`src/rtl/fetch_sequencer.sv`:
```
`default_nettype none
// ============================================================================
// Module   : fetch_sequencer
// Brief    : Instruction fetch FSM between program counter, ROM and decoder.
//            Optional ack timeout with sticky fetch_err under FETCH_TIMEOUT_EN.
// Revision : 1.0 - initial release
// ============================================================================
module fetch_sequencer #(
   parameter int ADDR_W  = 8,
   parameter int DATA_W  = 16,
   parameter int TIMEOUT = 15
) (
   input  logic              clk,
   input  logic              reset,
   input  logic [ADDR_W-1:0] pc,
   output logic              incr,
   output logic              mem_rd,
   output logic [ADDR_W-1:0] mem_addr,
   input  logic [DATA_W-1:0] mem_data,
   input  logic              mem_ack,
   output logic [DATA_W-1:0] instr,
   output logic              instr_valid,
   input  logic              instr_ready,
`ifdef FETCH_TIMEOUT_EN
   output logic              fetch_err,
`endif
   input  logic              halt
);

   localparam logic [2:0] c_IDLE   = 3'd0;
   localparam logic [2:0] c_REQ    = 3'd1;
   localparam logic [2:0] c_WAIT   = 3'd2;
   localparam logic [2:0] c_HOLD   = 3'd3;
   localparam logic [2:0] c_STEP   = 3'd4;
   localparam logic [2:0] c_SETTLE = 3'd5;

   logic [2:0] r_state;
   logic [2:0] w_next_state;
   logic       w_blocked;
   logic       w_timeout;

`ifdef FETCH_TIMEOUT_EN
   localparam int c_CNT_W = (TIMEOUT < 2) ? 1 : $clog2(TIMEOUT);
   localparam logic [c_CNT_W-1:0] c_CNT_LAST = c_CNT_W'(TIMEOUT - 1);

   logic [c_CNT_W-1:0] r_wait_cnt;

   assign w_blocked = fetch_err;
   assign w_timeout = (r_state == c_WAIT) && !mem_ack && (r_wait_cnt == c_CNT_LAST);

   // Counter restarts on every entry to WAIT; fetch_err only clears on reset.
   always_ff @(posedge clk or posedge reset) begin
      if (reset) begin
         r_wait_cnt <= '0;
         fetch_err  <= 1'b0;
      end else begin
         if (r_state == c_WAIT) begin
            r_wait_cnt <= r_wait_cnt + c_CNT_W'(1);
         end else begin
            r_wait_cnt <= '0;
         end
         if (w_timeout) begin
            fetch_err <= 1'b1;
         end
      end
   end
`else
   assign w_blocked = 1'b0;
   assign w_timeout = 1'b0;

   if (TIMEOUT > 0) begin : g_no_timeout
   end
`endif

   always_comb begin
      w_next_state = r_state;
      case (r_state)
         c_IDLE: begin
            if (!halt && !w_blocked) begin
               w_next_state = c_REQ;
            end
         end
         c_REQ: w_next_state = c_WAIT;
         c_WAIT: begin
            if (mem_ack) begin
               w_next_state = c_HOLD;
            end else if (w_timeout) begin
               w_next_state = c_IDLE;
            end
         end
         c_HOLD: begin
            if (instr_ready) begin
               w_next_state = c_STEP;
            end
         end
         c_STEP:   w_next_state = c_SETTLE;
         c_SETTLE: w_next_state = halt ? c_IDLE : c_REQ;
         default:  w_next_state = c_IDLE;
      endcase
   end

   // Outputs are decoded from the next state so they are registered yet
   // aligned with the state they belong to; mem_addr doubles as the addr latch.
   always_ff @(posedge clk or posedge reset) begin
      if (reset) begin
         r_state     <= c_IDLE;
         incr        <= 1'b0;
         mem_rd      <= 1'b0;
         mem_addr    <= '0;
         instr       <= '0;
         instr_valid <= 1'b0;
      end else begin
         r_state     <= w_next_state;
         mem_rd      <= (w_next_state == c_REQ);
         incr        <= (w_next_state == c_STEP);
         instr_valid <= (w_next_state == c_HOLD);
         if (w_next_state == c_REQ) begin
            mem_addr <= pc;
         end
         if ((r_state == c_WAIT) && mem_ack) begin
            instr <= mem_data;
         end
      end
   end

endmodule
`default_nettype wire

```
`config.mk`:
```
export PLATFORM = ihp-sg13g2
export DESIGN_NAME = fetch_sequencer
export DESIGN_NICKNAME = d
export VERILOG_FILES = /design/src/rtl/fetch_sequencer.sv
export SDC_FILE = /design/constraint.sdc
export NUM_CORES = 1
export LEC_CHECK = 0
export BUFFER_PORTS_ARGS = -buffer_cell sg13g2_buf_4
export CORE_MARGIN = 22
export CORE_UTILIZATION = 51
export DETAILED_ROUTE_END_ITERATION = 7
export PLACE_DENSITY = 0.91
export SLEW_MARGIN = 20
export SYNTH_ARGS = -nofsm -noshare
export SYNTH_HDL_FRONTEND = slang
export SYNTH_SLANG_ARGS = --single-unit
```
`constraint.sdc`:
```
create_clock -name clk -period 2.1 [get_ports clk]
set_clock_uncertainty 0.15 [all_clocks]
set_input_delay 0.105 -clock clk [delete_from_list [all_inputs] [get_ports clk]]
set_output_delay 0.105 -clock clk [all_outputs]
set_load 0.01 [all_outputs]
```
`ihp-sg13g2_excerpts/config.mk`:
```
# From ihp-sg13g2/config.mk (excerpt)
# A value set with ?= is a default, which the design's own settings replace.
export DONT_USE_CELLS += \
sg13g2_lgcp_1 \
sg13g2_sighold \
sg13g2_slgcp_1 \
sg13g2_dfrbp_2
export IO_PLACER_V ?= Metal2
export IO_PLACER_H ?= Metal3
export CORE_MARGIN ?= 17.5
export PLACE_DENSITY ?= 0.65
export MIN_ROUTING_LAYER    ?= Metal2
export MAX_ROUTING_LAYER    ?= Metal5
```
`ihp-sg13g2_excerpts/tech.lef`:
```
# From ihp-sg13g2/lef/sg13g2_tech.lef (excerpt)
LAYER Metal2
  TYPE ROUTING ;
  DIRECTION VERTICAL ;
  PITCH 0.48 ;
  WIDTH 0.20 ;
END Metal2
LAYER Metal3
  TYPE ROUTING ;
  DIRECTION HORIZONTAL ;
  PITCH 0.42 ;
  WIDTH 0.20 ;
END Metal3
LAYER Metal4
  TYPE ROUTING ;
  DIRECTION VERTICAL ;
  PITCH 0.48 ;
  WIDTH 0.20 ;
END Metal4
LAYER Metal5
  TYPE ROUTING ;
  DIRECTION HORIZONTAL ;
  PITCH 0.42 ;
  WIDTH 0.20 ;
END Metal5
# From ihp-sg13g2/lef/sg13g2_stdcell.lef (excerpt)
SITE CoreSite
  CLASS CORE ;
  SIZE 0.48 BY 3.78 ;
END CoreSite
```
`ihp-sg13g2_excerpts/setRC.tcl`:
```
# From ihp-sg13g2/setRC.tcl (excerpt)
# Resistance in kohm and capacitance in pF, per um of wire. Final timing uses extracted values instead.
set_layer_rc -layer Metal2 -resistance 2.53519E-03 -capacitance 1.69121E-04
set_layer_rc -layer Metal3 -resistance 1.54329E-03 -capacitance 1.82832E-04
set_layer_rc -layer Metal4 -resistance 6.31424E-04 -capacitance 1.66454E-04
set_layer_rc -layer Metal5 -resistance 6.84051E-04 -capacitance 8.57431E-05
set_wire_rc -signal -resistance 2.07259E-03 -capacitance 1.73072E-04
set_wire_rc -clock -resistance 2.48603E-03 -capacitance 1.44812E-04
```
`ihp-sg13g2_excerpts/cells.lib`:
```
/* An excerpt, not the whole library; the values are those that the flow read. Cells: for some kinds
   of gate, the type with the most total area after synthesis of the first run. It also covers part
   of the worst setup path after synthesis of the first run. Some of that path's arcs have their
   delay table, with only the index points near the path's slews and loads. Where several tables fit
   an arc's edges, the slowest sets its delay; tables that set no delay on this path are left out.
   Everything else is left out. */
/* ihp-sg13g2/lib/sg13g2_stdcell_typ_1p20V_25C.lib */
library (sg13g2_stdcell_typ_1p20V_25C) {
  delay_model : table_lookup;
  capacitive_load_unit (1,pf);
  leakage_power_unit : "1pW";
  time_unit : "1ns";
  voltage_unit : "1V";
  nom_temperature : 25;
  nom_voltage : 1.2;
  operating_conditions (sg13g2_stdcell_typ_1p20V_25C) {
    process : 1;
    temperature : 25;
    voltage : 1.2;
  }
  lu_table_template (TIMING_DELAY_7x7ds1) {
    variable_1 : input_net_transition;
    variable_2 : total_output_net_capacitance;
  }
  cell (sg13g2_buf_8) {
    area : 23.5872;
    pin (X) {
      direction : "output";
      function : "A";
      timing () {
        related_pin : "A";
        timing_sense : positive_unate;
        timing_type : combinational;
        cell_rise (TIMING_DELAY_7x7ds1) {
          index_1 ("0.174, 0.3294");
          index_2 ("0.001, 0.1872");
          values ( \
            "0.118276, 0.194256", \
            "0.153844, 0.234287" \
          );
        }
      }
    }
    pin (A) {
      direction : "input";
      capacitance : 0.00856578;
      rise_capacitance : 0.00870885;
      fall_capacitance : 0.00842272;
    }
  }
  cell (sg13g2_dfrbpq_1) {
    area : 48.9888;
    cell_leakage_power : 510.516;
    pin (Q) {
      direction : "output";
      function : "IQ";
      timing () {
        related_pin : "CLK";
        timing_sense : non_unate;
        timing_type : rising_edge;
        cell_fall (TIMING_DELAY_7x7ds1) {
          index_1 ("0.0186, 0.0966, 0.174");
          index_2 ("0.0234, 0.039");
          values ( \
            "0.209118, 0.243731", \
            "0.246853, 0.281603", \
            "0.272107, 0.306819" \
          );
        }
      }
    }
    pin (CLK) {
      direction : "input";
      capacitance : 0.00276968;
      rise_capacitance : 0.00296935;
      fall_capacitance : 0.00253673;
    }
    pin (D) {
      direction : "input";
      capacitance : 0.00141962;
      rise_capacitance : 0.00140953;
      fall_capacitance : 0.00142972;
    }
    pin (RESET_B) {
      direction : "input";
      capacitance : 0.00508666;
      rise_capacitance : 0.00509659;
      fall_capacitance : 0.00507838;
    }
    ff (IQ,IQN) {
      clear : "RESET_B'";
      clocked_on : "CLK";
      next_state : "D";
    }
  }
  cell (sg13g2_mux2_1) {
    area : 18.144;
    cell_leakage_power : 246.339;
    pin (X) {
      direction : "output";
      function : "(!S*A0)+(S*A1)";
      timing () {
        related_pin : "S";
        timing_sense : negative_unate;
        timing_type : combinational;
        when : "(A0 * !A1)";
        cell_fall (TIMING_DELAY_7x7ds1) {
          index_1 ("0.0186, 0.0966");
          index_2 ("0.001, 0.0234, 0.039");
          values ( \
            "0.138607, 0.204684, 0.240811", \
            "0.171992, 0.237997, 0.274246" \
          );
        }
      }
    }
    pin (A0) {
      direction : "input";
      capacitance : 0.00278055;
      rise_capacitance : 0.00282301;
      fall_capacitance : 0.00273808;
    }
    pin (A1) {
      direction : "input";
      capacitance : 0.00288461;
      rise_capacitance : 0.0029269;
      fall_capacitance : 0.00284232;
    }
    pin (S) {
      direction : "input";
      capacitance : 0.00505031;
      rise_capacitance : 0.00509659;
      fall_capacitance : 0.00500403;
    }
  }
  cell (sg13g2_nand2b_2) {
    area : 14.5152;
    cell_leakage_power : 207.93;
    pin (Y) {
      direction : "output";
      function : "!(!A_N*B)";
      timing () {
        related_pin : "A_N";
        timing_sense : positive_unate;
        timing_type : combinational;
        cell_fall (TIMING_DELAY_7x7ds1) {
          index_1 ("0.0186, 0.0966, 0.174");
          index_2 ("0.001, 0.0468");
          values ( \
            "0.0842136, 0.188233", \
            "0.122387, 0.226631", \
            "0.148539, 0.254066" \
          );
        }
      }
    }
    pin (A_N) {
      direction : "input";
      capacitance : 0.00219968;
      rise_capacitance : 0.00223209;
      fall_capacitance : 0.00216728;
    }
    pin (B) {
      direction : "input";
      capacitance : 0.00561566;
      rise_capacitance : 0.00570838;
      fall_capacitance : 0.00552294;
    }
  }
  cell (sg13g2_nor2_2) {
    area : 10.8864;
    pin (Y) {
      direction : "output";
      function : "!(A+B)";
      timing () {
        related_pin : "B";
        timing_sense : negative_unate;
        timing_type : combinational;
        cell_rise (TIMING_DELAY_7x7ds1) {
          index_1 ("0.0186, 0.0966, 0.174");
          index_2 ("0.0234, 0.039, 0.0648");
          values ( \
            "0.0993172, 0.144975, 0.219761", \
            "0.133242, 0.179925, 0.255235", \
            "0.161613, 0.212425, 0.289809" \
          );
        }
      }
    }
    pin (A) {
      direction : "input";
      capacitance : 0.00580332;
      rise_capacitance : 0.0057576;
      fall_capacitance : 0.00584904;
    }
    pin (B) {
      direction : "input";
      capacitance : 0.00560432;
      rise_capacitance : 0.00575112;
      fall_capacitance : 0.00545751;
    }
  }
}
```
## The excerpt's cells in the synthesized netlist of the first run

Cells by type:

| cell | count | area (um2) |
|---|---|---|
| dfrbpq_1 | 30 | 1469.7 |
| mux2_1 | 18 | 326.6 |
| nand2b_2 | 2 | 29.0 |
| buf_8 | 1 | 23.6 |
| nor2_2 | 1 | 10.9 |
| types not in the excerpt (12) | 23 | 281.2 |
| total | 75 | 2141.0 |

## Worst setup path after synthesis of the first run, arc by arc

OpenSTA, ideal clock, no wires.

- Kind: reg-to-reg
- Clock arrival at the launching flip-flop: 0.0000 ns

Arc by arc:

| cell | timing arc | edge in and out | input slew (ns) | fanout | output load (pF) | arc delay (ns) |
|---|---|---|---|---|---|---|
| dfrbpq_1 | CLK -> Q | rise -> fall | 0.0000 | 8 | 0.0246 | 0.2028 |
| nand2b_2 | A_N -> Y | fall -> fall | 0.0823 | 2 | 0.0085 | 0.1325 |
| nor2_2 | B -> Y | fall -> rise | 0.0420 | 7 | 0.0392 | 0.1562 |
| buf_8 | A -> X | rise -> rise | 0.1779 | 10 | 0.0510 | 0.1396 |
| mux2_1 | S -> X | rise -> fall | 0.0450 | 1 | 0.0014 | 0.1512 |

- Data arrival time: 0.7822 ns
- Required time: 1.8282 ns
- Path slack: 1.0459 ns

==> results of run 1 <==
==> critical path: cells and delay by family <==
kind     cells  cell delay [ns]
buf+inv      5             1.00
==> power groups by stage <==
stage                     sequential, mW  combinational [mW]  clock, mW
after floorplan                     1.30               0.305          0
after global placement              1.27               0.715          0
after detailed placement            1.28               0.732          0
after CTS                           1.27               0.769      0.215
after global routing                1.31               0.825      0.249
final                               1.29               0.770      0.222
==> how the worst max path moves through the flow <==
stage,startpoint,to,slack [ns],cells after the start
detailed placement,r_state[0]$_DFF_PP0_,mem_addr[1]$_DFFE_PP0P_,0.90,4
finish,reset,r_state[2]$_DFF_PP0_,0.87,5
floorplan,r_state[0]$_DFF_PP0_,instr[0]$_DFFE_PP0P_,1.05,4
CTS,reset,incr$_DFF_PP0_,0.89,5
global route,reset,r_state[1]$_DFF_PP0_,0.82,5
global placement,r_state[0]$_DFF_PP0_,instr[6]$_DFFE_PP0P_,0.97,4
==> flip-flops by register name (all words and copies together) (netlist names) <==
| signal | count |
|---|---|
| instr_valid | 1 |
| mem_addr | 8 |
| incr | 1 |
| mem_rd | 1 |
| instr | 16 |
| r_state | 3 |
==> logic make-up (layout without fill, tap and decap cells) <==
group | after synthesis | in the layout
DFF | 30 | 30
AOI/OAI and AO/OA | 3 | 3
buffers and inverters | 4 | 102
and+or+nand+nor | 13 | 13
muxes | 24 | 24
xor gates and xnor gates | 1 | 1
==> layout make-up <==
type / count / share of cell area (%)
flip-flops and latches: 30 / 42.1
clock inverters: 2 / 0.312
repair buffers: 89 / 37.0
inverters: 2 / 0.312
clock buffers: 9 / 2.34
multi-input cells: 41 / 18.0
==> layer usage <==
metal / routed length (µm) / global-route usage [%] / part of all wire [%]
Metal5: 0 / 0 / 0
Metal3: 2380 / 9.91 / 40
Metal4: 123 / 0 / 2.1
Metal2: 3450 / 20.4 / 58
==> cells in the final DEF (no fill, tap or decap), drive strengths merged <==
cell	netlist	routed
or3	2	2
a21oi	2	2
nand2	1	1
nand2b	4	4
dfrbpq	30	30
nor2	3	3
xor2	1	1
and3	1	1
mux2	24	24
inv	2	4
a21o	1	1
buf	2	71
dlygate4sd3	0	27
nor3	2	2
==> through the flow <==
| step | hold slack, ns | area (µm²) | total power, mW | worst slack (ns) | std cells |
|---|---|---|---|---|---|
| global placement | 0.121 | 2960 | 1.98 | 0.968 | 135 |
| floorplan | 0.0453 | 2140 | 1.60 | 1.05 | 75 |
| finish | 0.0166 | 3490 | 2.28 | 0.868 | 173 |
| CTS | 0.00898 | 3490 | 2.26 | 0.889 | 173 |
| detailed placement | 0.131 | 2960 | 2.02 | 0.904 | 135 |
| global route | 0.000385 | 3490 | 2.38 | 0.820 | 173 |
==> repair_timing <==
| item | CTS | global route |
|---|---|---|
| endpoints found under the hold margin | 29 | 0 |
| hold buffers | 27 | 0 |
| endpoints found under the setup margin | 0 | 0 |
| gates resized for setup | 0 | 0 |
==> out/results.txt, run 1 <==
The maximum single-stage delay on the critical path is 0.36 ns, and the net switching share of the total power is 23.4%. In this run, the number of DRC markers left after iteration 0 of detailed routing was 78. The number of antenna violations at the first check in global routing came out at 0.

Synthesis produced a netlist with a net count of 104. The post-synthesis share of cell area spent on and, or, nand and nor gates works out to 6.36%. Classification of the worst setup path: in2async. Synthesis inferred 30 register bits.

After clock tree synthesis, the clock-pin slew on the worst setup and hold paths is 0.05 ns. For the worst setup path, the data required time is 1.98 ns. The clock reaches the later pin of the worst-skew pair after 0.22 ns.

Yosys attributes the largest share of cell area to sg13g2_dfrbpq_1 69%, sg13g2_mux2_1 15%, sg13g2_mux2_2 5.6%. The startpoint of the lowest-slack hold path was halt. The run gives 4 as the total iterations of the first detailed-routing run. The data arrival time of the critical path is 1.11 ns, and the die span in x is 109 µm. The first global-routing pass estimated 8800 µm of wire. Once the clock tree was built, the setup fixing pass inserted 0 buffers. Clock tree root buffer cell: sg13g2_buf_2. Hold path endpoint: r_state[0]$_DFF_PP0_. After routing, the total negative slack on setup checks comes to 0 ns. The filler cells instantiated in the layout total 84. In the post-synthesis netlist, the cell with the most instances is sg13g2_dfrbpq_1. After synthesis, the most frequently instantiated cells are 30 x sg13g2_dfrbpq_1, 18 x sg13g2_mux2_1, 6 x sg13g2_mux2_2.

In this run the tool buffered the top-level ports with 55 buffer cells. The max-fanout violation count was 0; the share of total power in the clock network was 9.7%. For the initial standard-cell utilization of the core, the log shows 55.0%.

Global routing used 7.23% of the available tracks. During tapcell insertion the tool placed 0 well taps. The multi-input combinational cells in the finished layout cover a total of 628 µm².

Traced cell by cell, the critical path runs through dlygate4sd3_1 > buf_4 > inv_1 > buf_1 > buf_1. Summing every instance area after synthesis gives 2140 µm². Summed over all layers, the global routing overflow is 0. The number of cell instances on the worst register-to-register path is 4. The run finished with clean final reports. The tools report the count of final hold-check violations as 0.

0 antenna diodes ended up in the layout. The clock net sink count is 30. The leading area contributor after synthesis was sg13g2_dfrbpq_1. The average detailed-routed wire length per instance came out at 34.4 µm.

The critical-path cell with the highest stage delay is sg13g2_dlygate4sd3_1. The most numerous cell type found on the critical path is sg13g2_buf_1. The H-tree generated during clock tree synthesis spans 3 levels.

Dividing total power by cell area gives a power density of 652 nW/µm². Once layout is complete, the utilization of the core stands at 89.7%. In this run the core area contains 16 standard-cell rows. 56 I/O pins were placed. The clock passes through at most 2 buffers.

Dividing the synthesized area by the synthesized cell count gives 28.5 µm². The run gives 0.812 GHz as the maximum operating frequency. The most used flip-flop cell after synthesis is sg13g2_dfrbpq_1. Cell internal power was estimated by the tool at 1.74 mW. The endpoint identified for the worst register-to-register timing path is mem_addr[7]$_DFFE_PP0P_.

The number of global-route vias before repair was 1062. The HPWL after detailed placement is 3960 µm. The total wirelength of the detailed-routed design was 5950 µm.

The number of pins exceeding their max-slew limit in the final report was 0; the count of unresolved DRC violations after routing was 0. The count of synthesis-stage warnings from yosys was 1. The smallest clock period supported by the final layout is computed as 1.23 ns. The worst hold path was traced through 3 stages. The xor and xnor area share after synthesis is 0.678%, and the mux share of post-synthesis cell area is 20.8%. The relative slew slack was 89.9%; the reg-to-reg setup timing slack was 0.88 ns. The top cell type by area accounts for 68.6% of the synthesized area. Setup violations remaining at the end of the flow were counted as 0. The run gives 70.5 nW as the total leakage power. STA classifies the critical path endpoint as an asynchronous set/reset pin. Entering global routing, the biggest net connects 9 pins. The floorplan step defined a core boundary enclosing 3890 µm². The switching power of the nets came out at 0.532 mW. Sequential share of power: 56.5%. VDD sags by at most 0.00734 V. The portion of total power attributed to combinational logic is 33.8%, and the synthesis-to-layout area growth is 63.1%.

Counting distinct cell types in the post-synthesis netlist gives 17. The worst register-to-register path begins at r_state[0]$_DFF_PP0_. The path class of the lowest-slack min-delay path was in2reg.

After detailed routing, the number of vias per cell comes to 5.61. Of the cells placed in the final design, the portion with a size suffix greater than 1 is 42.2%. The worst path uses 58.7% of the clock period.

TritonCTS built the clock tree. The share of synthesized area occupied by flip-flops and latches was 68.6%. Counting the buffers created by CTS gives 9. The run gives 970 as the total vias in the final route.

The die outline area is 11800 µm², and the overall die height is 109 µm. In this run the worst path has a maximum fanout of 8. The share of the synthesized area in compound gates (AO/OA/AOI/OAI) is 1.44%. In this run the remaining antenna-violating nets after routing total 0.

The congestion estimate from routability-driven global placement came to 0.577. The final layout contains 202 nets. The worst setup path is launched from an input pin.

After technology mapping, the gate count stands at 75. For the max-capacitance violation count, the log shows 0. Slew at the pin closest to its max-slew limit: 0.252 ns. Setup repair after global routing left no endpoint under its margin. By area, the combinational part of the netlist is dominated by multiplexers. In the final layout, flip-flops and latches occupy 1470 µm².
Power figures use the tool's default switching activity.
==> inputs of run 2 (changes only) <==
- CORE_UTILIZATION: 51 -> 47
- PLACE_DENSITY: 0.91 -> 0.85
- clock period: 2.1 -> 1.2 ns (I/O delays scaled with it)
==> run 2 against run 1 <==
  * Clock power increased by 76%
  * Setup slack got worse by 0.78 ns
  * Combinational power increased by 78%
  * Via count increased by 0.82%
  * Register-to-register slack got worse by 0.79 ns
  * Critical endpoint is now instr[2]$_DFFE_PP0P_
==> out/results.txt, run 2 (synthesis gave the netlist of run 1 again) <==
The number of failing setup endpoints in the final timing report is 0 (unchanged). The maximum fanout count along the critical path is 5 (-3). The data arrival time of the critical path was 1.06 ns (-0.05 ns). The depth of the critical timing path with buffers and inverters included works out to 4 (-1). The number of flip-flops under the largest register name is 16 (unchanged), and the share of post-route cells with drive strength above 1 is 43.2% (+0.99 points). The clock latency on the worst-skew pair is 0.22 ns (about the same). The logs give 34.3% (+0.5 points) for the portion of total power attributed to combinational logic and 3 (unchanged) for the CTS H-tree depth. The tools report the worst setup path startpoint as r_state[2]$_DFF_PP0_. The tools report the reg-to-reg setup timing slack as 0.09 ns (-0.79 ns). Largest register by flop count: instr. The net switching share of the total power is 23.2% (-0.13 points), and the largest vdd supply drop is 0.00634 V (-14%).

Setup repair after global routing left no endpoint under its margin. The synthesis-to-layout area growth came out at 64.3%. For the overall routing resource usage, the log shows 6.73% (-0.50 points). The max-fanout violation count came out at 0 (unchanged).

Among cell families on the critical path, the largest total delay comes from simple AND/OR/NAND/NOR gates. The maximum single-stage delay on the critical path was 0.22 ns (-0.14 ns); the total iterations of the first detailed-routing run was 4 (unchanged). The logs give 17 (+1) for the number of standard-cell rows in the floorplan and 3860 µm (-2.5%) for the HPWL after detailed placement.

Sequential share of power: 56.0% (-0.5 points). The run finished with clean final reports. The run gives 2 (unchanged) as the buffer levels on the longest clock path.

The average detailed-routed wire length per instance was 33.2 µm (-3.4%). The DRC marker count from the first detailed-route iteration came out at 51 (-35%). The run gives 9.8% (about the same) as the share of total power in the clock network. Area used by multi-input combinational logic: 628 µm² (unchanged).

The number of antenna cells inserted came out at 0 (unchanged). Classification of the worst setup path: reg2reg. Die outline area: 12400 µm² (+5.0%). The sequential cell area in the final layout is 1470 µm² (unchanged).

For this design, the slowest cell found on the critical path is sg13g2_dfrbpq_1. The data required time of the critical path is 1.15 ns (-0.83 ns). The number of pins exceeding their max-slew limit in the final report is 0 (unchanged), and the overall die height is 111 µm (+2.5%).

The max-capacitance violation count is 0 (unchanged). TritonCTS built the clock tree. The total leakage power was 96.0 nW (+36%). The tap cell count came out at 0 (unchanged). The logs give 5850 µm (-1.7%) for the total wirelength of the detailed-routed design and 0 (unchanged) for the count of final hold-check violations. The final critical delay including setup and external delays was 1.11 ns; the die span in x was 111 µm (+2.5%). The tools report the post-layout total power as 4.00 mW (+75%). Traced cell by cell, the critical path runs through nand2b_2 > nor2_2 > buf_2 > mux2_1. The relative slew slack was 91.7% (+1.8 points); the slew at the pin closest to its max-slew limit was 0.208 ns (-0.0444 ns). Leaving out fill and tap cells, the most frequent cell in the layout is sg13g2_buf_4. For the standard cell core area, the log shows 4320 µm² (+11%). The tools report the first-pass GRT wire length as 8570 µm (-2.6%).

Final weighted congestion in routability-driven placement: 0.532 (-7.9%). The capturing point of the worst reg2reg path was instr[2]$_DFFE_PP0P_. The logs give 9 (unchanged) for the clock buffer count from CTS and 0 (unchanged) for the count of unresolved DRC violations after routing. The number of cell instances on the worst register-to-register path is 4 (unchanged). Path class of the lowest-slack min-delay path: in2async.

The total of fill cells in the finished design was 116 (+38%); the aggregate negative setup slack was 0 ns (unchanged). The power density normalized to cell area works out to 1140 nW/µm² (+74%). The initial standard-cell utilization of the core came out at 49.6% (-5.5 points). In the layout the commonest cells are 55 x sg13g2_buf_4, 30 x sg13g2_dfrbpq_1, 27 x sg13g2_dlygate4sd3_1. The clock tree root buffer cell is sg13g2_buf_2. The kind of launch point of the worst setup path is a flip-flop. The boundary pin count was 56 (unchanged); the per-cell via count in the routed design was 5.56 (-0.89%).

For the switching power of the nets, the log shows 0.928 mW (+74%). The logs give 9 (unchanged) for the largest net degree at the start of global routing and 1061 (-0.094%) for the number of global-route vias before repair. Setup fix buffers added after clock tree synthesis: 0 (unchanged).

The tools report the maximum operating frequency as 0.898 GHz. The number of nets in the layout was 205 (+1.5%). In this run the critical register-to-register path is launched from r_state[2]$_DFF_PP0_. The clock-pin slew of the registers on the worst-case setup and hold paths came out at 0.05 ns (about the same). The buffers plus inverters on the worst setup path came out at 1 (-4).

The logs give 978 (+0.82%) for the total vias in the final route and 0 (unchanged) for the total global routing overflow. The logs give 0 (unchanged) for the final antenna-violating net count and 0 (unchanged) for the number of antenna violations at the first check in global routing. The worst setup path endpoint was instr[2]$_DFFE_PP0P_. The fraction of the cycle the final worst path needs came out at 92.8%.

The largest registers in the layout are instr: 16 flops, mem_addr: 8 flops, r_state: 3 flops. For the clock net sink count, the log shows 30 (unchanged). The worst setup path is captured at a flip-flop.

The logs give 0.0103 ns (-0.00628 ns) for the worst hold slack and 3.07 mW (+76%) for the internal power consumption. Number of port buffers: 55 (unchanged).
[run 2: cell count changes in the layout (fill, tap and decap cells not counted), sizes merged]
cell,previous run,this run
buf,71,74
[run 2: timing repair]
action,CTS,global route
gates resized for setup,0,3
endpoints found under the hold margin,29,0
hold buffers,27,0
setup endpoints to repair,0,12
[run 2: power by group through the flow]
stage               clock network (mW)  logic (mW)  registers, mW
floorplan                            0       0.534           2.27
global placement                     0        1.26           2.22
detailed placement                   0        1.29           2.24
CTS                              0.378        1.36           2.22
global route                     0.427        1.46           2.27
finish                           0.390        1.37           2.24
[run 2: worst min path at each step]
stage                     start              endpoint  slack, ns  cells after the start
global placement    instr_ready        incr$_DFF_PP0_       0.08                      3
finish                    reset  instr[0]$_DFFE_PP0P_       0.01                      2
floorplan           instr_ready        incr$_DFF_PP0_     0.0003                      2
global route              reset  instr[3]$_DFFE_PP0P_      0.004                      2
detailed placement  instr_ready        incr$_DFF_PP0_       0.09                      3
CTS                       reset  instr[3]$_DFFE_PP0P_      0.006                      2
[run 2: worst reg2reg max path: cells and delay by family (launching register included)]
kind	cells	stage delay [ns]
DFF	1	0.22
and+or+nand+nor	2	0.27
muxes	1	0.20
buffers and inverters	1	0.15
[run 2: metrics by stage]
step / util, % / area, µm² / worst slack (ns) / cells
finish: 81.5 / 3520 / 0.0863 / 176
global route: 81.5 / 3520 / 0.0434 / 176
CTS: 81.3 / 3510 / 0.0715 / 176
detailed placement: 69.0 / 2980 / 0.0710 / 138
global placement: 69.0 / 2980 / 0.116 / 138
floorplan: - / 2140 / 0.146 / 75
[run 2: final cells by class]
| cell class | instances | area share (%) |
|---|---|---|
| Clock inverter | 2 | 0.309 |
| Clock buffer | 9 | 2.32 |
| Timing Repair Buffer | 92 | 37.4 |
| Inverter | 2 | 0.309 |
| Multi-Input combinational cell | 41 | 17.8 |
| Sequential cell | 30 | 41.8 |
[run 2: per-layer routing]
metal,track usage (%),wire (µm),vias up
Metal2,18.8,3420,474
Metal1,-,-,485
Metal3,9.13,2180,19
Metal5,0,0,-
Metal4,0.311,242,0
==> inputs of run 3 (changes only) <==
- CORE_UTILIZATION: 47 -> 45
- PLACE_DENSITY: 0.85 -> 0.82
==> run 3 against run 2 <==
  * Utilization fell by 6.6 points
  * Sequential cell count did not move
  * Sequential power barely moved
  * Fmax fell by 1.1%
  * Largest power group unchanged
==> out/results.txt, run 3 (synthesis gave the netlist of run 1 again) <==
Overall die height: 113 µm (+1.3%). The overall routing resource usage is 5.77% (-0.96 points). The max-capacitance violation count came out at 0 (unchanged).

The number of failing setup endpoints in the final timing report is 0 (unchanged). Setup repair after global routing left no endpoint under its margin. The buffer levels on the longest clock path was 2 (unchanged). The first-pass GRT wire length came out at 7710 µm (-10%).

The logs give 112 nW (+17%) for the total leakage power and 29 (-43%) for the DRC marker count from the first detailed-route iteration. For the clock buffer count from CTS, the log shows 9 (unchanged). STA classifies the critical path startpoint as a flip-flop. The total iterations of the first detailed-routing run is 4 (unchanged). The average detailed-routed wire length per instance works out to 29.7 µm (-11%). The tools report the setup slack after layout as 0.0744 ns (-0.0120 ns).

For the number of pins exceeding their max-slew limit in the final report, the log shows 0 (unchanged). The slew at the pin closest to its max-slew limit was 0.224 ns (+0.0162 ns); the number of standard-cell rows in the floorplan was 18 (+1). The worst setup path is captured at a flip-flop. Compared with the post-synthesis result, the final layout area differs by 63.3%. The boundary pin count is 56 (unchanged). The number of flip-flops under the largest register name came out at 16 (unchanged). The final weighted congestion in routability-driven placement is 0.528 (-0.79%).

The HPWL after detailed placement is 3830 µm (-0.77%). The maximum operating frequency was 0.888 GHz (-1.1%); the clock net sink count was 30 (unchanged). The final critical delay including setup and external delays was 1.13 ns (+0.0120 ns); the per-cell via count in the routed design was 5.39 (-2.9%). The largest net degree at the start of global routing was 9 (unchanged); the final antenna-violating net count was 0 (unchanged). For the CTS H-tree depth, the log shows 3 (unchanged). The number of global-route vias before repair was 1065 (+0.38%).

TritonCTS built the clock tree. The die outline area is 12800 µm² (+2.7%). The run finished with clean final reports. For the post-route cell area, the log shows 3500 µm² (-0.62%). Path class of the lowest-slack min-delay path: in2async. The total vias in the final route was 933 (-4.6%); the count of final hold-check violations was 0 (unchanged). The instance area after placement was 2960 µm² (-0.55%).

For the worst slack at placement, the log shows 0.0917 ns (+0.0207 ns). The number of port buffers was 55 (unchanged); the number of antenna violations at the first check in global routing was 0 (unchanged). The library cell used most frequently in the layout, excluding fill and tap cells, is sg13g2_buf_4.

The logs give 1.14 ns (about the same) for the data required time of the critical path and 0 (unchanged) for the count of unresolved DRC violations after routing. Largest vdd supply drop: 0.0116 V (+83%). The run gives 4670 µm² (+8.2%) as the standard cell core area. The total wirelength of the detailed-routed design was 5130 µm (-12%); the die span in x was 113 µm (+1.3%). The aggregate negative setup slack was 0 ns (unchanged); the data arrival time of the critical path was 1.07 ns (about the same). The run gives 181 (+56%) as the total of fill cells in the finished design. The relative slew slack is 91.1% (-0.65 points), and the fraction of the cycle the final worst path needs is 93.8% (+1.0 points).

Number of antenna cells inserted: 0 (unchanged). The tools report the total global routing overflow as 0 (unchanged). The largest register by flop count is instr. The post-cts repair resize count was 0 (unchanged).

Classification of the worst setup path: reg2reg. The logs give 0 (unchanged) for the tap cell count and 27 (unchanged) for the count of hold buffers inserted by post-cts repair. The maximum fanout count along the critical path was 8 (+3); the setup fix buffers added after clock tree synthesis was 0 (unchanged).

Initial standard-cell utilization of the core: 45.8% (-3.7 points). The power density normalized to cell area is 1120 nW/µm² (-1.2%), and the max-fanout violation count is 0 (unchanged). The largest registers in the layout are instr: 16 flops, mem_addr: 8 flops, r_state: 3 flops. For the number of nets in the layout, the log shows 202 (-1.5%).

The clock-pin slew of the registers on the worst-case setup and hold paths was 0.05 ns (about the same). The share of post-route cells with drive strength above 1 was 43.9% (+0.75 points). In the layout the commonest cells are 55 x sg13g2_buf_4, 30 x sg13g2_dfrbpq_1, 27 x sg13g2_dlygate4sd3_1. The cell sitting at the root of the clock tree is a sg13g2_buf_2. The tools report the clock latency on the worst-skew pair as 0.21 ns (about the same).
## run 3: final timing paths
path	startpoint	end	slack (ns)	cells after the start
setup reg to reg	r_state[0]$_DFF_PP0_	mem_addr[6]$_DFFE_PP0P_	0.07	4
setup / recovery	r_state[0]$_DFF_PP0_	mem_addr[6]$_DFFE_PP0P_	0.07	4
hold / removal	reset	instr[9]$_DFFE_PP0P_	0.03	2
hold reg to reg	instr[2]$_DFFE_PP0P_	instr[2]$_DFFE_PP0P_	0.18	1
min in group clk	instr[2]$_DFFE_PP0P_	instr[2]$_DFFE_PP0P_	0.18	1
max in group asynchronous	reset	instr[15]$_DFFE_PP0P_	0.58	3
## run 3: report_power, final
part	switching (mW)	internal, mW	total (mW)
sequential	0.197	2.02	2.22
combinational	0.451	0.889	1.34
clock	0.213	0.152	0.365
total	0.862	3.06	3.92
## run 3: critical path, cell delays in order, from the launching register on
cell and delay [ns]:
sg13g2_dfrbpq_1 0.26, sg13g2_xor2_1 0.13, sg13g2_or3_1 0.14, sg13g2_buf_2 0.15
sg13g2_mux2_1 0.18
## run 3: area by class of cell
class                           instances  area, µm²  area share, %
Clock buffer                            9       81.6           2.34
Clock inverter                          2       10.9          0.311
Inverter                                2       10.9          0.311
Multi-Input combinational cell         41        628           18.0
Sequential cell                        30       1470           42.0
Timing Repair Buffer                   89       1300           37.1
## run 3: layer usage
metal	routed length (µm)	part of all wire, %	vias up	GRT usage [%]
Metal2	3110	61	442	16.7
Metal5	0	0	-	0
Metal1	-	-	482	-
Metal4	39	0.76	0	0
Metal3	1980	39	9	7.64
## run 3: through the flow
stage	hold WS, ns	std cells	util, %	power [mW]
2_1_floorplan	0.000303	75	-	2.81
3_3_place_gp	0.0788	135	63.4	3.48
3_5_place_dp	0.0783	135	63.4	3.53
4_1_cts	0.0432	173	74.9	3.95
5_1_grt	0.0375	173	74.9	4.09
6_report	0.0334	173	74.9	3.92
